`config.mk`:
```
export PLATFORM = ihp-sg13g2
export DESIGN_NAME = vga_sync_gen
export DESIGN_NICKNAME = d
export VERILOG_FILES = /design/src/rtl/vga_timing_pkg.sv /design/src/rtl/pixel_tick_div.sv /design/src/rtl/vga_sync_gen.sv
export SDC_FILE = /design/constraint.sdc
export NUM_CORES = 1
export LEC_CHECK = 0
export ABC_AREA = 1
export BUFFER_PORTS_ARGS = -buffer_cell sg13g2_buf_2
export CAP_MARGIN = 20
export CELL_PAD_IN_SITES_DETAIL_PLACEMENT = 0
export CELL_PAD_IN_SITES_GLOBAL_PLACEMENT = 1
export CORE_MARGIN = 20
export CORE_UTILIZATION = 40
export CTS_BUF_LIST = sg13g2_buf_8
export DETAILED_ROUTE_END_ITERATION = 7
export PLACE_DENSITY = 0.82
export REMOVE_ABC_BUFFERS = 1
export SLEW_MARGIN = 40
export SYNTH_ARGS = -nofsm -noshare
export SYNTH_HDL_FRONTEND = slang
export SYNTH_SLANG_ARGS = --single-unit
export TNS_END_PERCENT = 50
```
`constraint.sdc`:
```
create_clock -name clk -period 1.65 [get_ports clk]
set_clock_uncertainty 0.05 [all_clocks]
set_input_delay 0.2475 -clock clk [delete_from_list [all_inputs] [get_ports clk]]
set_output_delay 0.2475 -clock clk [all_outputs]
set_load 0.01 [all_outputs]
```
`src/rtl/vga_timing_pkg.sv`:
```
// Default 640x480@60Hz timing constants shared by the VGA sync generator and its users.
// Sync bounds are inclusive pixel/line numbers.
package vga_timing_pkg;

  localparam int COORD_W = 10;
  localparam int COORD_MAX = 1 << COORD_W;

  localparam int CLK_DIV_DEF = 4;

  localparam int H_VIS_DEF  = 640;
  localparam int H_FP_DEF   = 16;
  localparam int H_SYNC_DEF = 96;
  localparam int H_BP_DEF   = 48;
  localparam int V_VIS_DEF  = 480;
  localparam int V_FP_DEF   = 10;
  localparam int V_SYNC_DEF = 2;
  localparam int V_BP_DEF   = 33;

  localparam int H_TOT_DEF = H_VIS_DEF + H_FP_DEF + H_SYNC_DEF + H_BP_DEF;
  localparam int V_TOT_DEF = V_VIS_DEF + V_FP_DEF + V_SYNC_DEF + V_BP_DEF;

  localparam int HS_START_DEF = H_VIS_DEF + H_FP_DEF;
  localparam int HS_END_DEF   = HS_START_DEF + H_SYNC_DEF - 1;
  localparam int VS_START_DEF = V_VIS_DEF + V_FP_DEF;
  localparam int VS_END_DEF   = VS_START_DEF + V_SYNC_DEF - 1;

  function automatic logic in_span(input logic [COORD_W-1:0] v, input int lo, input int hi);
    return (int'(v) >= lo) && (int'(v) <= hi);
  endfunction

endpackage

```
`src/rtl/pixel_tick_div.sv`:
```
// System-clock to pixel-rate divider: div_cnt runs 0..CLK_DIV-1, pixel_tick is high while div_cnt==CLK_DIV-1.
// The first tick after reset release lands on clock edge CLK_DIV-1.
module pixel_tick_div #(
  parameter int CLK_DIV = 4
) (
  input  logic clk,
  input  logic reset,
  output logic pixel_tick
);

  localparam int DIV_W = (CLK_DIV > 1) ? $clog2(CLK_DIV) : 1;
  localparam logic [DIV_W-1:0] DIV_LAST = DIV_W'(CLK_DIV - 1);

  logic [DIV_W-1:0] div_cnt;
  logic [DIV_W-1:0] div_next;

  always_comb begin
    div_next = div_cnt + DIV_W'(1);
    if (div_cnt == DIV_LAST) div_next = '0;
  end

  // Tick registered from the next count: same timing as a decode of div_cnt, but
  // guaranteed low during reset even when CLK_DIV=1.
  always_ff @(posedge clk) begin
    if (reset) begin
      div_cnt    <= '0;
      pixel_tick <= 1'b0;
    end else begin
      div_cnt    <= div_next;
      pixel_tick <= (div_next == DIV_LAST);
    end
  end

endmodule

```
`src/rtl/vga_sync_gen.sv`:
```
// VGA timing master: pixel/line counters advanced on pixel_tick, registered active-low syncs
// aligned with the counters, visible-area flag and a frame-start pulse.
module vga_sync_gen
  import vga_timing_pkg::*;
#(
  parameter int CLK_DIV = CLK_DIV_DEF,
  parameter int H_VIS   = H_VIS_DEF,
  parameter int H_FP    = H_FP_DEF,
  parameter int H_SYNC  = H_SYNC_DEF,
  parameter int H_BP    = H_BP_DEF,
  parameter int V_VIS   = V_VIS_DEF,
  parameter int V_FP    = V_FP_DEF,
  parameter int V_SYNC  = V_SYNC_DEF,
  parameter int V_BP    = V_BP_DEF
) (
  input  logic               clk,
  input  logic               reset,
  output logic               pixel_tick,
  output logic               hsync,
  output logic               vsync,
  output logic               video_on,
  output logic [COORD_W-1:0] pixel_x,
  output logic [COORD_W-1:0] pixel_y,
  output logic               frame_start
);

  localparam int H_TOT    = H_VIS + H_FP + H_SYNC + H_BP;
  localparam int V_TOT    = V_VIS + V_FP + V_SYNC + V_BP;
  localparam int HS_START = H_VIS + H_FP;
  localparam int HS_END   = HS_START + H_SYNC - 1;
  localparam int VS_START = V_VIS + V_FP;
  localparam int VS_END   = VS_START + V_SYNC - 1;

  localparam logic [COORD_W-1:0] H_LAST = COORD_W'(H_TOT - 1);
  localparam logic [COORD_W-1:0] V_LAST = COORD_W'(V_TOT - 1);
  localparam logic [COORD_W-1:0] H_VIS_C = COORD_W'(H_VIS);
  localparam logic [COORD_W-1:0] V_VIS_C = COORD_W'(V_VIS);

  if (H_TOT > COORD_MAX || V_TOT > COORD_MAX) begin : g_tot_check
    $error("vga_sync_gen: H_TOT/V_TOT exceed 10-bit coordinate range");
  end

  if (CLK_DIV < 1 || CLK_DIV > 16) begin : g_div_check
    $error("vga_sync_gen: CLK_DIV must be in 1..16");
  end

  logic [COORD_W-1:0] x_next;
  logic [COORD_W-1:0] y_next;

  pixel_tick_div #(
    .CLK_DIV(CLK_DIV)
  ) u_tick_div (
    .clk       (clk),
    .reset     (reset),
    .pixel_tick(pixel_tick)
  );

  always_comb begin
    x_next = pixel_x;
    y_next = pixel_y;
    if (pixel_tick) begin
      if (pixel_x == H_LAST) begin
        x_next = '0;
        if (pixel_y == V_LAST) y_next = '0;
        else                   y_next = pixel_y + COORD_W'(1);
      end else begin
        x_next = pixel_x + COORD_W'(1);
      end
    end
  end

  // Syncs decode the next counter values so they change on the same edge as the counters.
  always_ff @(posedge clk) begin
    if (reset) begin
      pixel_x <= '0;
      pixel_y <= '0;
      hsync   <= 1'b1;
      vsync   <= 1'b1;
    end else begin
      pixel_x <= x_next;
      pixel_y <= y_next;
      hsync   <= ~in_span(x_next, HS_START, HS_END);
      vsync   <= ~in_span(y_next, VS_START, VS_END);
    end
  end

  assign video_on    = (pixel_x < H_VIS_C) && (pixel_y < V_VIS_C);
  assign frame_start = pixel_tick && (pixel_x == H_LAST) && (pixel_y == V_LAST);

endmodule

```
==> summary.txt, run 1 <==
Power and ir drop
  • Peak VDD IR: about 11000 µV
  • Pwr/cell area: 404 nW/µm²
  • Leak: 182 nW

Logic synthesis
  • Post-Syn Area: 2450 µm²
  • Mux cell area share after synthesis: 0
  • Library cells used by synthesis: 21
  • Top cell type's share of synthesized area: 0.499
  • Post-synth top area cell: dfrbpq_1
  • Post-synthesis cell count: 174
  • Xor/xnor share of the synthesized area: 0.0414
  • Compound-Gate Fraction of Synth Area: 0.0281
  • Mean Syn Cell Area: 14.1 µm²
  • Simple-gate area share of the yosys netlist: 0.377
  • Area contributors post-synth: dfrbpq_1 50%, nor2_1 11%, nand2_1 8.0%, nor3_1 5.9%, inv_1 4.9%
  • Post-synthesis sequential area ratio: 0.499
  • #FFs+latches synth: 25
  • Yosys warnings: 1
  • Largest family of logic cells by synthesized area: simple AND/OR/NAND/NOR gates

Floorplanning
  • Initial Util: 0.418
  • Core area: between 5000 and 6000 µm²
  • Row count: 20
  • Chip Width: 118 µm
  • Die Y: 118 µm
  • Tap cells: 0
  • I/O pins: 27
  • DIE AREA: 14000 µm²

Timing
  • Setup TNS: 0 ns
  • Max-fanout violation count: 0
  • Slew Limit Fails: 0
  • Tcrit/Tclk final: 0.835
  • Slew @ Worst Pin: 0.267 ns
  • Slew headroom: 0.893
  • Hold Vio Cnt, Final: 0
  • Fmax achieved: ~0.73 GHz
  • Period minus WS final: 1.38 ns
  • RSZ-0062 raised after global routing: false
  • Final setup vio count: 0

Clocking
  • Hold-fix buffer count after cts: 0
  • Clk pin slew, worst setup/hold paths: 0.03 ns
  • CTS tree: built
  • Root Buffer: buf_8
  • Clock insertion delay at the later pin of the skew report: between 0.1 and 0.15 ns
  • H-tree Lvls: 2
  • Resize count post-CTS: 0
  • CTS buffer count: 5
  • CTS Buffer Depth: 2
  • Clock Sinks: 25
  • Setup Buffers After CTS: 0

Hold path
  • Tightest Hold Check Type: in2reg

Placement
  • # port buffers: 26
  • Post-detail-place hpwl: 3.68 mm
  • Placed Area: 2890 µm²
  • Routability Congestion: about 0.5

Drt
  • Via/cell ratio: around 5.1
  • ANT nets after route: 0
  • DRT Pass-1 Iters: 4
  • DRT Wirelength: between 4 and 5 mm
  • Avg WL per Cell: 18.7 µm
  • DRC Markers: 0
  • Routed via count: 1198
  • Iter 0 DRT Violations: 39

Global routing
  • Total GRT Usage: 0.0471
  • Vias in the first global route: about 1.3k
  • Antenna violations before repair: 0
  • GRT Residual Overflow: 0
  • Largest net degree at the start of global routing: 9
  • Global-route wire length before repair: 7.24 mm

Critical path
  • Crit. End Element: flop
  • CP Data Arrival Time: 1.35 ns
  • Internal reg-to-reg setup slack: ~0.27 ns
  • CP max FO: 6
  • Critical Path Start Type: flop
  • Crit Path Class: reg2reg
  • Worst EP required: 1.62 ns

Layout
  • Antenna Cells: 0
  • Final #Nets: around 240
  • Share of cells above drive strength 1: 0.169
  • Filler cells: between 300 and 400
  • Synth-to-Final Area Change: 23.4%
  • Final Instance Area: 3030 µm²
  • FF+latch area: 1220 µm²
  • Area of the multi-input gates: 1100 µm²

Status
  • Status: complete, no violations

Flow run
  • MaxCap Viol Count: 0
## final timing paths
kind / end / depth (start not counted) / from
max: vsync / 9 / pixel_x[4]
min: pixel_y[5] / 2 / reset
min reg2reg: u_tick_div.div_cnt[0] / 1 / u_tick_div.div_cnt[0]
max reg2reg: vsync / 9 / pixel_x[4]
## routing by layer
| metal | wire (µm) | track usage |
|---|---|---|
| Metal5 | 0 | 0 |
| Metal4 | 48 | 0 |
| Metal3 | 2090 | 0.0791 |
| Metal2 | 2270 | 0.114 |
## where the power goes
group	switching [W]	internal [W]	total (W)
logic	0.0000151	0.00000545	0.0000206
clock network	0.000153	0.000229	0.000382
registers	0.00000242	0.000820	0.000822
## final cells by class
class | count | share of cell area
inverters | 22 | 0.0395
repair buffers | 31 | 0.0899
multi-input cells | 125 | 0.362
clock inverters | 3 | 0.00539
clock buffers | 5 | 0.0389
tie cells | 25 | 0.0599
flip-flops and latches | 25 | 0.404
## synth_stat cells
cell / n
nor2b_1: 3
dfrbpq_1: 25
nand2_1: 27
nor2_2: 3
inv_1: 22
buf_1: 1
nand2b_1: 4
nor3_1: 16
nand2_2: 4
a221oi_1: 1
nor2_1: 36
nor2b_2: 1
xnor2_1: 7
nand4_1: 1
tiehi: 1
and3_1: 2
nor3_2: 1
and2_1: 2
nand3_1: 11
a21oi_1: 4
o21ai_1: 2
## kinds of logic (layout without fill, tap and decap cells)
| kind of cell | count (synthesis) | after routing |
|---|---|---|
| other | 1 | 25 |
| flip-flops | 25 | 25 |
| buffers and inverters | 23 | 61 |
| XOR/XNOR | 7 | 7 |
| AND/OR/NAND/NOR | 111 | 111 |
| AO/OA/AOI/OAI | 7 | 7 |
## registers in the layout, summed over array words and instances, names as in the netlist
signal                 count
hsync                      1
pixel_x                   10
pixel_y                   10
u_tick_div.div_cnt         2
u_tick_div.pixel_tick      1
vsync                      1
## cells in the final DEF (no fill, tap or decap), types with 2 or more instances in the layout
| master | count |
|---|---|
| nand2b_1 | 4 |
| o21ai_1 | 2 |
| inv_1 | 25 |
| nor2_2 | 3 |
| nand3_1 | 11 |
| nor3_1 | 16 |
| nor2_1 | 36 |
| nand2_2 | 4 |
| a21oi_1 | 4 |
| nand2_1 | 27 |
| nor2b_1 | 3 |
| tiehi | 25 |
| xnor2_1 | 7 |
| dfrbpq_1 | 25 |
| and2_1 | 2 |
| buf_2 | 26 |
| and3_1 | 2 |
| buf_1 | 5 |
| buf_8 | 5 |
## per-stage QoR
step	setup WS, ns	util	total power, W	hold slack (ns)	cells
final	0.272	0.515	0.00122	0.190	236
after global routing	0.118	0.515	0.00126	0.189	236
after CTS	0.250	0.515	0.00123	0.185	236
after detailed placement	0.259	0.492	0.000850	0.211	228
after global placement	0.263	0.492	0.000849	0.207	228
after floorplan	0.430	-	0.000841	0.189	197
## critical path, cell delays in order (launching register included)
cell	delay (ns)
dfrbpq_1	0.25
nand2_2	0.06
nor2_1	0.11
nand2_1	0.09
nor2_2	0.12
nand3_1	0.22
nand2_1	0.12
nand2_1	0.07
nor2_1	0.08
nand3_1	0.08
(Power assumes the default switching activity.)
==> run 2, diff against run 1 <==
--- a/config.mk
+++ b/config.mk
@@ -14,7 +14,7 @@
 export CORE_UTILIZATION = 40
 export CTS_BUF_LIST = sg13g2_buf_8
 export DETAILED_ROUTE_END_ITERATION = 7
-export PLACE_DENSITY = 0.82
+export PLACE_DENSITY = 0.85
 export REMOVE_ABC_BUFFERS = 1
 export SLEW_MARGIN = 40
 export SYNTH_ARGS = -nofsm -noshare
==> constraint.sdc (replaced) <==
create_clock -name clk -period 1.2 [get_ports clk]
set_clock_uncertainty 0.05 [all_clocks]
set_input_delay 0.18 -clock clk [delete_from_list [all_inputs] [get_ports clk]]
set_output_delay 0.18 -clock clk [all_outputs]
set_load 0.01 [all_outputs]
==> run 2 against run 1 <==
The flow now finishes with violations (negative setup slack). Flip-flop and latch count unchanged. Count of clock-buffer cells in the layout stayed put. Critical path depth did not move. Non-clock buffer count rose by 48. Setup slack got worse by 0.29 ns. Global-route usage is 0.49 points higher. Register-to-register slack worse by 0.29 ns. Core utilization rose by 9.9 points. Wire length up 16%. Largest power group unchanged. Highest routed layer is now Metal5.
==> summary.txt, run 2 (same netlist as run 1, synthesis figures left out) <==
Status
  • Status: finished, violations left
  • Failing checks: negative setup slack

Hold path
  • Hold path start: reset
  • Tightest Hold Check Type: in2reg

Floorplanning
  • Tap cells: 0 (unchanged)
  • Core area: 5880 µm² (unchanged)
  • I/O pins: 27 (unchanged)
  • DIE AREA: 14000 µm² (unchanged)
  • Chip Width: 118 µm (unchanged)
  • Row count: 20 (unchanged)
  • Die Y: 118 µm (unchanged)
  • Initial Util: 0.418 (unchanged)

Critical path
  • CP Data Arrival Time: 1.20 ns (-0.15 ns)
  • Worst Setup SP: pixel_x[1]
  • Reg-to-reg endpoint: hsync
  • Critical Path End: hsync
  • Critical Path Start Type: flop
  • RR Startpoint: pixel_x[1]
  • Worst EP required: 1.18 ns (-0.44 ns)
  • Crit Path Class: reg2reg
  • Internal reg-to-reg setup slack: -0.02 ns (-0.29 ns)
  • CP max FO: 3 (-3)
  • R2R cell count: 9 (unchanged)
  • Crit. End Element: flop

Timing
  • Hold Vio Cnt, Final: 0 (unchanged)
  • Setup TNS: -0.0462 ns (-0.0462 ns)
  • Tcrit/Tclk final: 1.02 (+0.184)
  • Final WS setup: -0.0231 ns (-0.295 ns)
  • Fmax achieved: 0.818 GHz (+13%)
  • Period minus WS final: 1.22 ns (-0.155 ns)
  • Max-fanout violation count: 0 (unchanged)
  • Slew @ Worst Pin: 0.149 ns (-0.118 ns)
  • Slew headroom: 0.941 (+0.0472)
  • RSZ-0062 raised after global routing: true
  • Slew Limit Fails: 0 (unchanged)
  • Final setup vio count: 3 (+3)

Drt
  • Iter 0 DRT Violations: 84 (+120%)
  • DRT Wirelength: 5.12 mm (+16%)
  • Avg WL per Cell: 18.0 µm (-3.5%)
  • DRT Pass-1 Iters: 4 (unchanged)
  • Routed via count: 1356 (+13%)
  • Via/cell ratio: 4.77 (-5.9%)
  • ANT nets after route: 0 (unchanged)
  • DRC Markers: 0 (unchanged)

Clocking
  • CTS Buffer Depth: 2 (unchanged)
  • Clk pin slew, worst setup/hold paths: 0.03 ns (about the same)
  • CTS buffer count: 5 (unchanged)
  • Root Buffer: buf_8
  • Clock insertion delay at the later pin of the skew report: 0.14 ns (about the same)
  • Clock Sinks: 25 (unchanged)
  • H-tree Lvls: 2 (unchanged)
  • CTS tree: built

Power and ir drop
  • Seq pwr share: 0.669 (-0.002)
  • Pwr/cell area: 469 nW/µm² (+16%)
  • Sw power: 0.000239 W (+40%)
  • Cell-internal power: 0.00145 W (+38%)
  • Switch share: 0.141 (+0.00219)
  • Combinational share of power: 0.019 (+0.002)
  • Leak: 156 nW (-14%)
  • Peak VDD IR: 4630 µV (-59%)
  • Clock network power share: 0.312 (about the same)

Layout
  • Area of the multi-input gates: 1220 µm² (+12%)
  • Share of cells above drive strength 1: 0.310 (+0.140)
  • FF+latch area: 1240 µm² (+0.89%)
  • Top Registers: pixel_x: 10 flops, pixel_y: 10 flops, u_tick_div.div_cnt: 2 flops
  • Filler cells: 338 (-13%)
  • Commonest non-fill, non-tap cell in the layout: buf_1
  • Final #Nets: 285 (+20%)
  • Final Instance Area: 3610 µm² (+19%)
  • Final Non-Filler Cells: 284 (+20%)
  • Synth-to-Final Area Change: 47.1%
  • Commonest non-fill, non-tap cells in the layout: 42 x buf_1, 31 x buf_2, 26 x nor2_1
  • Antenna Cells: 0 (unchanged)

Global routing
  • Total GRT Usage: 0.0520 (+0.00485)
  • Global-route wire length before repair: 8.06 mm (+11%)
  • GRT Residual Overflow: 0 (unchanged)
  • Largest net degree at the start of global routing: 8 (-1)
  • Antenna violations before repair: 0 (unchanged)
  • Vias in the first global route: 1369 (+6.4%)

Placement
  • Pre-CTS WS: -0.122 ns (-0.381 ns)
  • # port buffers: 26 (unchanged)
  • Routability Congestion: 0.471 (-5.6%)
  • Post-detail-place hpwl: 3.95 mm (+7.4%)
  • Cells after DPL: 259 (+14%)
  • Placed Area: 3130 µm² (+8.2%)

Flow run
  • MaxCap Viol Count: 0 (unchanged)
==> run 2: changes by cell type in the layout (fill, tap and decap cells not counted), sizes merged <==
cell,before,now
buf,36,84
==> run 2: worst min-delay path by stage <==
stage | slack (ns) | cells past startpoint | endpoint
2_1_floorplan | 0.18 | 1 | pixel_y[5]
3_3_place_gp | 0.21 | 1 | u_tick_div.div_cnt[0]
3_5_place_dp | 0.22 | 1 | u_tick_div.div_cnt[0]
4_1_cts | 0.15 | 2 | pixel_x[2]
5_1_grt | 0.16 | 2 | pixel_x[2]
6_report | 0.15 | 2 | pixel_x[2]
==> run 2: area by class of cell <==
| cell class | count | area share |
|---|---|---|
| Clock buffer | 5 | 0.0327 |
| Clock inverter | 3 | 0.00452 |
| Inverter | 22 | 0.0377 |
| Multi-Input combinational cell | 125 | 0.339 |
| Sequential cell | 25 | 0.342 |
| Tie cell | 25 | 0.0503 |
| Timing Repair Buffer | 79 | 0.194 |
==> run 2: worst max-delay path, stage by stage (launching register included) <==
cell and delay (ns):
dfrbpq_2 0.19, nand2_2 0.08, nor2_2 0.08, nand2_2 0.11
buf_1 0.12, nor3_2 0.15, xnor2_1 0.14, o21ai_1 0.10
nand2_1 0.06, nand2_1 0.04
==> run 2: power by group through the flow <==
stage               clock, W  combinational (W)  sequential [W]
global route        0.000570          0.0000382         0.00113
finish              0.000528          0.0000328         0.00113
global placement           0          0.0000306         0.00114
floorplan                  0          0.0000152         0.00114
CTS                 0.000542          0.0000313         0.00113
detailed placement         0          0.0000310         0.00114
==> run 2: what timing repair did <==
| item | CTS | global route |
|---|---|---|
| cloned | 0 | 0 |
| gates resized for setup | 14 | 33 |
| hold endpoints to repair | 0 | 0 |
| hold buffers | 0 | 0 |
| pin swaps | 6 | 18 |
| setup endpoints to repair | 3 | 13 |
| setup buffers | 6 | 12 |
==> run 2: per-layer routing <==
metal,wire length [µm],GRT usage,share of wire,vias up
Metal1,-,-,-,763
Metal2,3020,0.143,0.59,572
Metal3,1990,0.0742,0.39,19
Metal4,89,0,0.017,2
Metal5,22,0,0.0043,-
==> run 2: through the flow <==
step | utilization | hold WS (ns) | total power (W)
3_5_place_dp | 0.533 | 0.221 | 0.00117
5_1_grt | 0.614 | 0.164 | 0.00174
4_1_cts | 0.574 | 0.147 | 0.00170
2_1_floorplan | - | 0.183 | 0.00116
3_3_place_gp | 0.533 | 0.210 | 0.00117
6_report | 0.614 | 0.153 | 0.00169
==> run 3, diff against run 2 <==
--- a/config.mk
+++ b/config.mk
@@ -15,7 +15,6 @@
 export CTS_BUF_LIST = sg13g2_buf_8
 export DETAILED_ROUTE_END_ITERATION = 7
 export PLACE_DENSITY = 0.85
-export REMOVE_ABC_BUFFERS = 1
 export SLEW_MARGIN = 40
 export SYNTH_ARGS = -nofsm -noshare
 export SYNTH_HDL_FRONTEND = slang
==> run 3 against run 2 <==
The flow still finishes with violations (negative setup slack). Register-to-register slack got worse by 0.03 ns. Via count rose by 2.3%. Setup slack got worse by 0.029 ns. Fmax fell by 2.3%. Hold slack improved by 0.0083 ns. Largest power group unchanged. Die area did not move. Critical endpoint is now pixel_y[8]. Wire length rose by 3.2%. Final cell count fell by 2.1%.
==> summary.txt, run 3 (same netlist as run 1, synthesis figures left out) <==
Floorplanning
  • Die Y: 118 µm (unchanged)
  • DIE AREA: 14000 µm² (unchanged)
  • Row count: 20 (unchanged)
  • Chip Width: 118 µm (unchanged)
  • Tap cells: 0 (unchanged)
  • I/O pins: 27 (unchanged)
  • Initial Util: 0.418 (unchanged)
  • Core area: 5880 µm² (unchanged)

Timing
  • Final WS setup: -0.0521 ns (-0.0290 ns)
  • Hold Vio Cnt, Final: 0 (unchanged)
  • RSZ-0062 raised after global routing: true
  • Tcrit/Tclk final: 1.04 (+0.0242)
  • Slew @ Worst Pin: 0.173 ns (+0.0242 ns)
  • Final setup vio count: 5 (+2)
  • Slew Limit Fails: 0 (unchanged)
  • Slew headroom: 0.931 (-0.00965)
  • Hold slack final: 0.161 ns (+0.00833 ns)
  • Max-fanout violation count: 0 (unchanged)
  • Fmax achieved: 0.799 GHz (-2.3%)
  • Period minus WS final: 1.25 ns (+0.0290 ns)

Status
  • Status: finished, violations left
  • Failing checks: negative setup slack

Drt
  • DRT Wirelength: 5.28 mm (+3.2%)
  • ANT nets after route: 0 (unchanged)
  • DRT Pass-1 Iters: 4 (unchanged)
  • DRC Markers: 0 (unchanged)
  • Via/cell ratio: 4.99 (+4.5%)
  • WL Metal2: 2.97 mm (-1.8%)
  • Avg WL per Cell: 19.0 µm (+5.4%)
  • Metal3 routed WL: 2.13 mm (+7.2%)
  • Metal4 routed WL: 187 µm (+110%)
  • Routed via count: 1387 (+2.3%)
  • Iter 0 DRT Violations: 45 (-46%)

Clocking
  • Root Buffer: buf_8
  • CTS tree: built
  • Clock Sinks: 25 (unchanged)
  • Clk pin slew, worst setup/hold paths: 0.03 ns (about the same)
  • Hold-fix buffer count after cts: 0 (unchanged)
  • CTS buffer count: 5 (unchanged)
  • H-tree Lvls: 2 (unchanged)
  • Clock insertion delay at the later pin of the skew report: 0.14 ns (about the same)
  • CTS Buffer Depth: 2 (unchanged)

Flow run
  • MaxCap Viol Count: 0 (unchanged)

Layout
  • Commonest non-fill, non-tap cell in the layout: buf_1
  • Antenna Cells: 0 (unchanged)
  • Synth-to-Final Area Change: 42.3%
  • Final Non-Filler Cells: 278 (-2.1%)
  • Post-layout util: 0.594 (-0.0201)
  • Share of cells above drive strength 1: 0.270 (-0.0401)
  • Final Instance Area: 3490 µm² (-3.3%)
  • Final #Nets: 279 (-2.1%)
  • Commonest non-fill, non-tap cells in the layout: 40 x buf_1, 29 x buf_2, 26 x nor2_1
  • Top Registers: pixel_x: 10 flops, pixel_y: 10 flops, u_tick_div.div_cnt: 2 flops

Global routing
  • Total GRT Usage: 0.0528 (+0.000809)
  • Largest net degree at the start of global routing: 8 (unchanged)
  • GRT Residual Overflow: 0 (unchanged)
  • Global-route wire length before repair: 8.27 mm (+2.7%)
  • Vias in the first global route: 1395 (+1.9%)
  • Antenna violations before repair: 0 (unchanged)

Placement
  • Post-detail-place hpwl: 3.93 mm (-0.45%)
  • Cells after DPL: 256 (-1.2%)
  • Placed Area: 3110 µm² (-0.64%)
  • # port buffers: 26 (unchanged)
  • Routability Congestion: 0.474 (+0.64%)

Power and ir drop
  • Peak VDD IR: 8470 µV (+83%)
  • Leak: 161 nW (+2.6%)
  • Pwr/cell area: 483 nW/µm² (+2.9%)
  • Power, Total: 0.00169 W (-0.44%)

Critical path
  • Critical path's slowest cell: dfrbpq_1
  • CP most frequent cell: nor2_2
  • Worst Setup SP: pixel_x[9]
  • Worst EP required: 1.17 ns (about the same)
  • Slowest Stage Delay on Critical Path: 0.21 ns (+0.02 ns)
  • Internal reg-to-reg setup slack: -0.05 ns (-0.03 ns)
  • Critical Path Start Type: flop
  • CP Data Arrival Time: 1.23 ns (+0.03 ns)
  • Crit. End Element: flop
  • CP max FO: 4 (+1)
  • RR Startpoint: pixel_x[9]
  • Worst path cell trace: inv_1 -> nor3_1 -> nand2_2 -> nor2_2 -> nand3_1 -> buf_4 -> nor2b_2 -> nor2_2 -> nor3_2 -> buf_1
  • Crit Path Class: reg2reg

Hold path
  • Tightest Hold Check Type: in2reg
  • Hold path start: reset
run 3: changes by cell type in the layout (fill, tap and decap cells not counted), moves of 2 or more:
cell,previous run,this run
nand2_2,11,7
buf_2,31,29
inv_4,2,0
buf_4,3,1
nor3_2,10,5
buf_1,42,40
nor3_1,7,12
nand2_1,20,24
run 3: timing repair:
item	in CTS	in global routing
setup endpoints to repair	5	13
pin swaps	7	11
gates cloned	0	0
setup buffers	7	7
gates resized for setup	9	22
run 3: path summary, 6_finish.rpt:
path,to,depth (start not counted)
setup reg to reg,pixel_y[8],10
setup / recovery,pixel_y[8],10
hold reg to reg,u_tick_div.div_cnt[0],1
hold / removal,u_tick_div.div_cnt[1],2
run 3: stage by stage:
stage | TNS [ns] | worst slack, ns
2_1_floorplan | 0 | 0.00119
3_3_place_gp | -0.0506 | -0.0427
3_5_place_dp | -0.0766 | -0.0398
4_1_cts | 0 | 0.000734
5_1_grt | -0.768 | -0.127
6_report | -0.184 | -0.0521
run 3: cell type report:
class                      count  area (µm²)
fill                         353        2390
sequential                    25        1240
multi-input combinational    125        1180
timing repair buffer          73         639
tie                           25         181
inverter                      22         127
clock buffer                   5         118
clock inverter                 3        16.3
run 3: metal layers:
layer   global-route usage  up-vias  share of wire
Metal5                   0        -              0
Metal3              0.0788       30           0.40
Metal2               0.140      604           0.56
Metal1                   -      753              -
Metal4                   0        0          0.035
run 3: critical path: cells and delay by family (launching register included):
family / cells / cell delay (ns)
buffers and inverters: 3 / 0.24
flip-flops: 1 / 0.21
AND/OR/NAND/NOR: 7 / 0.63
run 3: where the power goes:
group	internal [W]	total (W)	switching (W)
logic	0.00000893	0.0000313	0.0000223
clock network	0.000315	0.000522	0.000207
registers	0.00113	0.00113	0.00000326
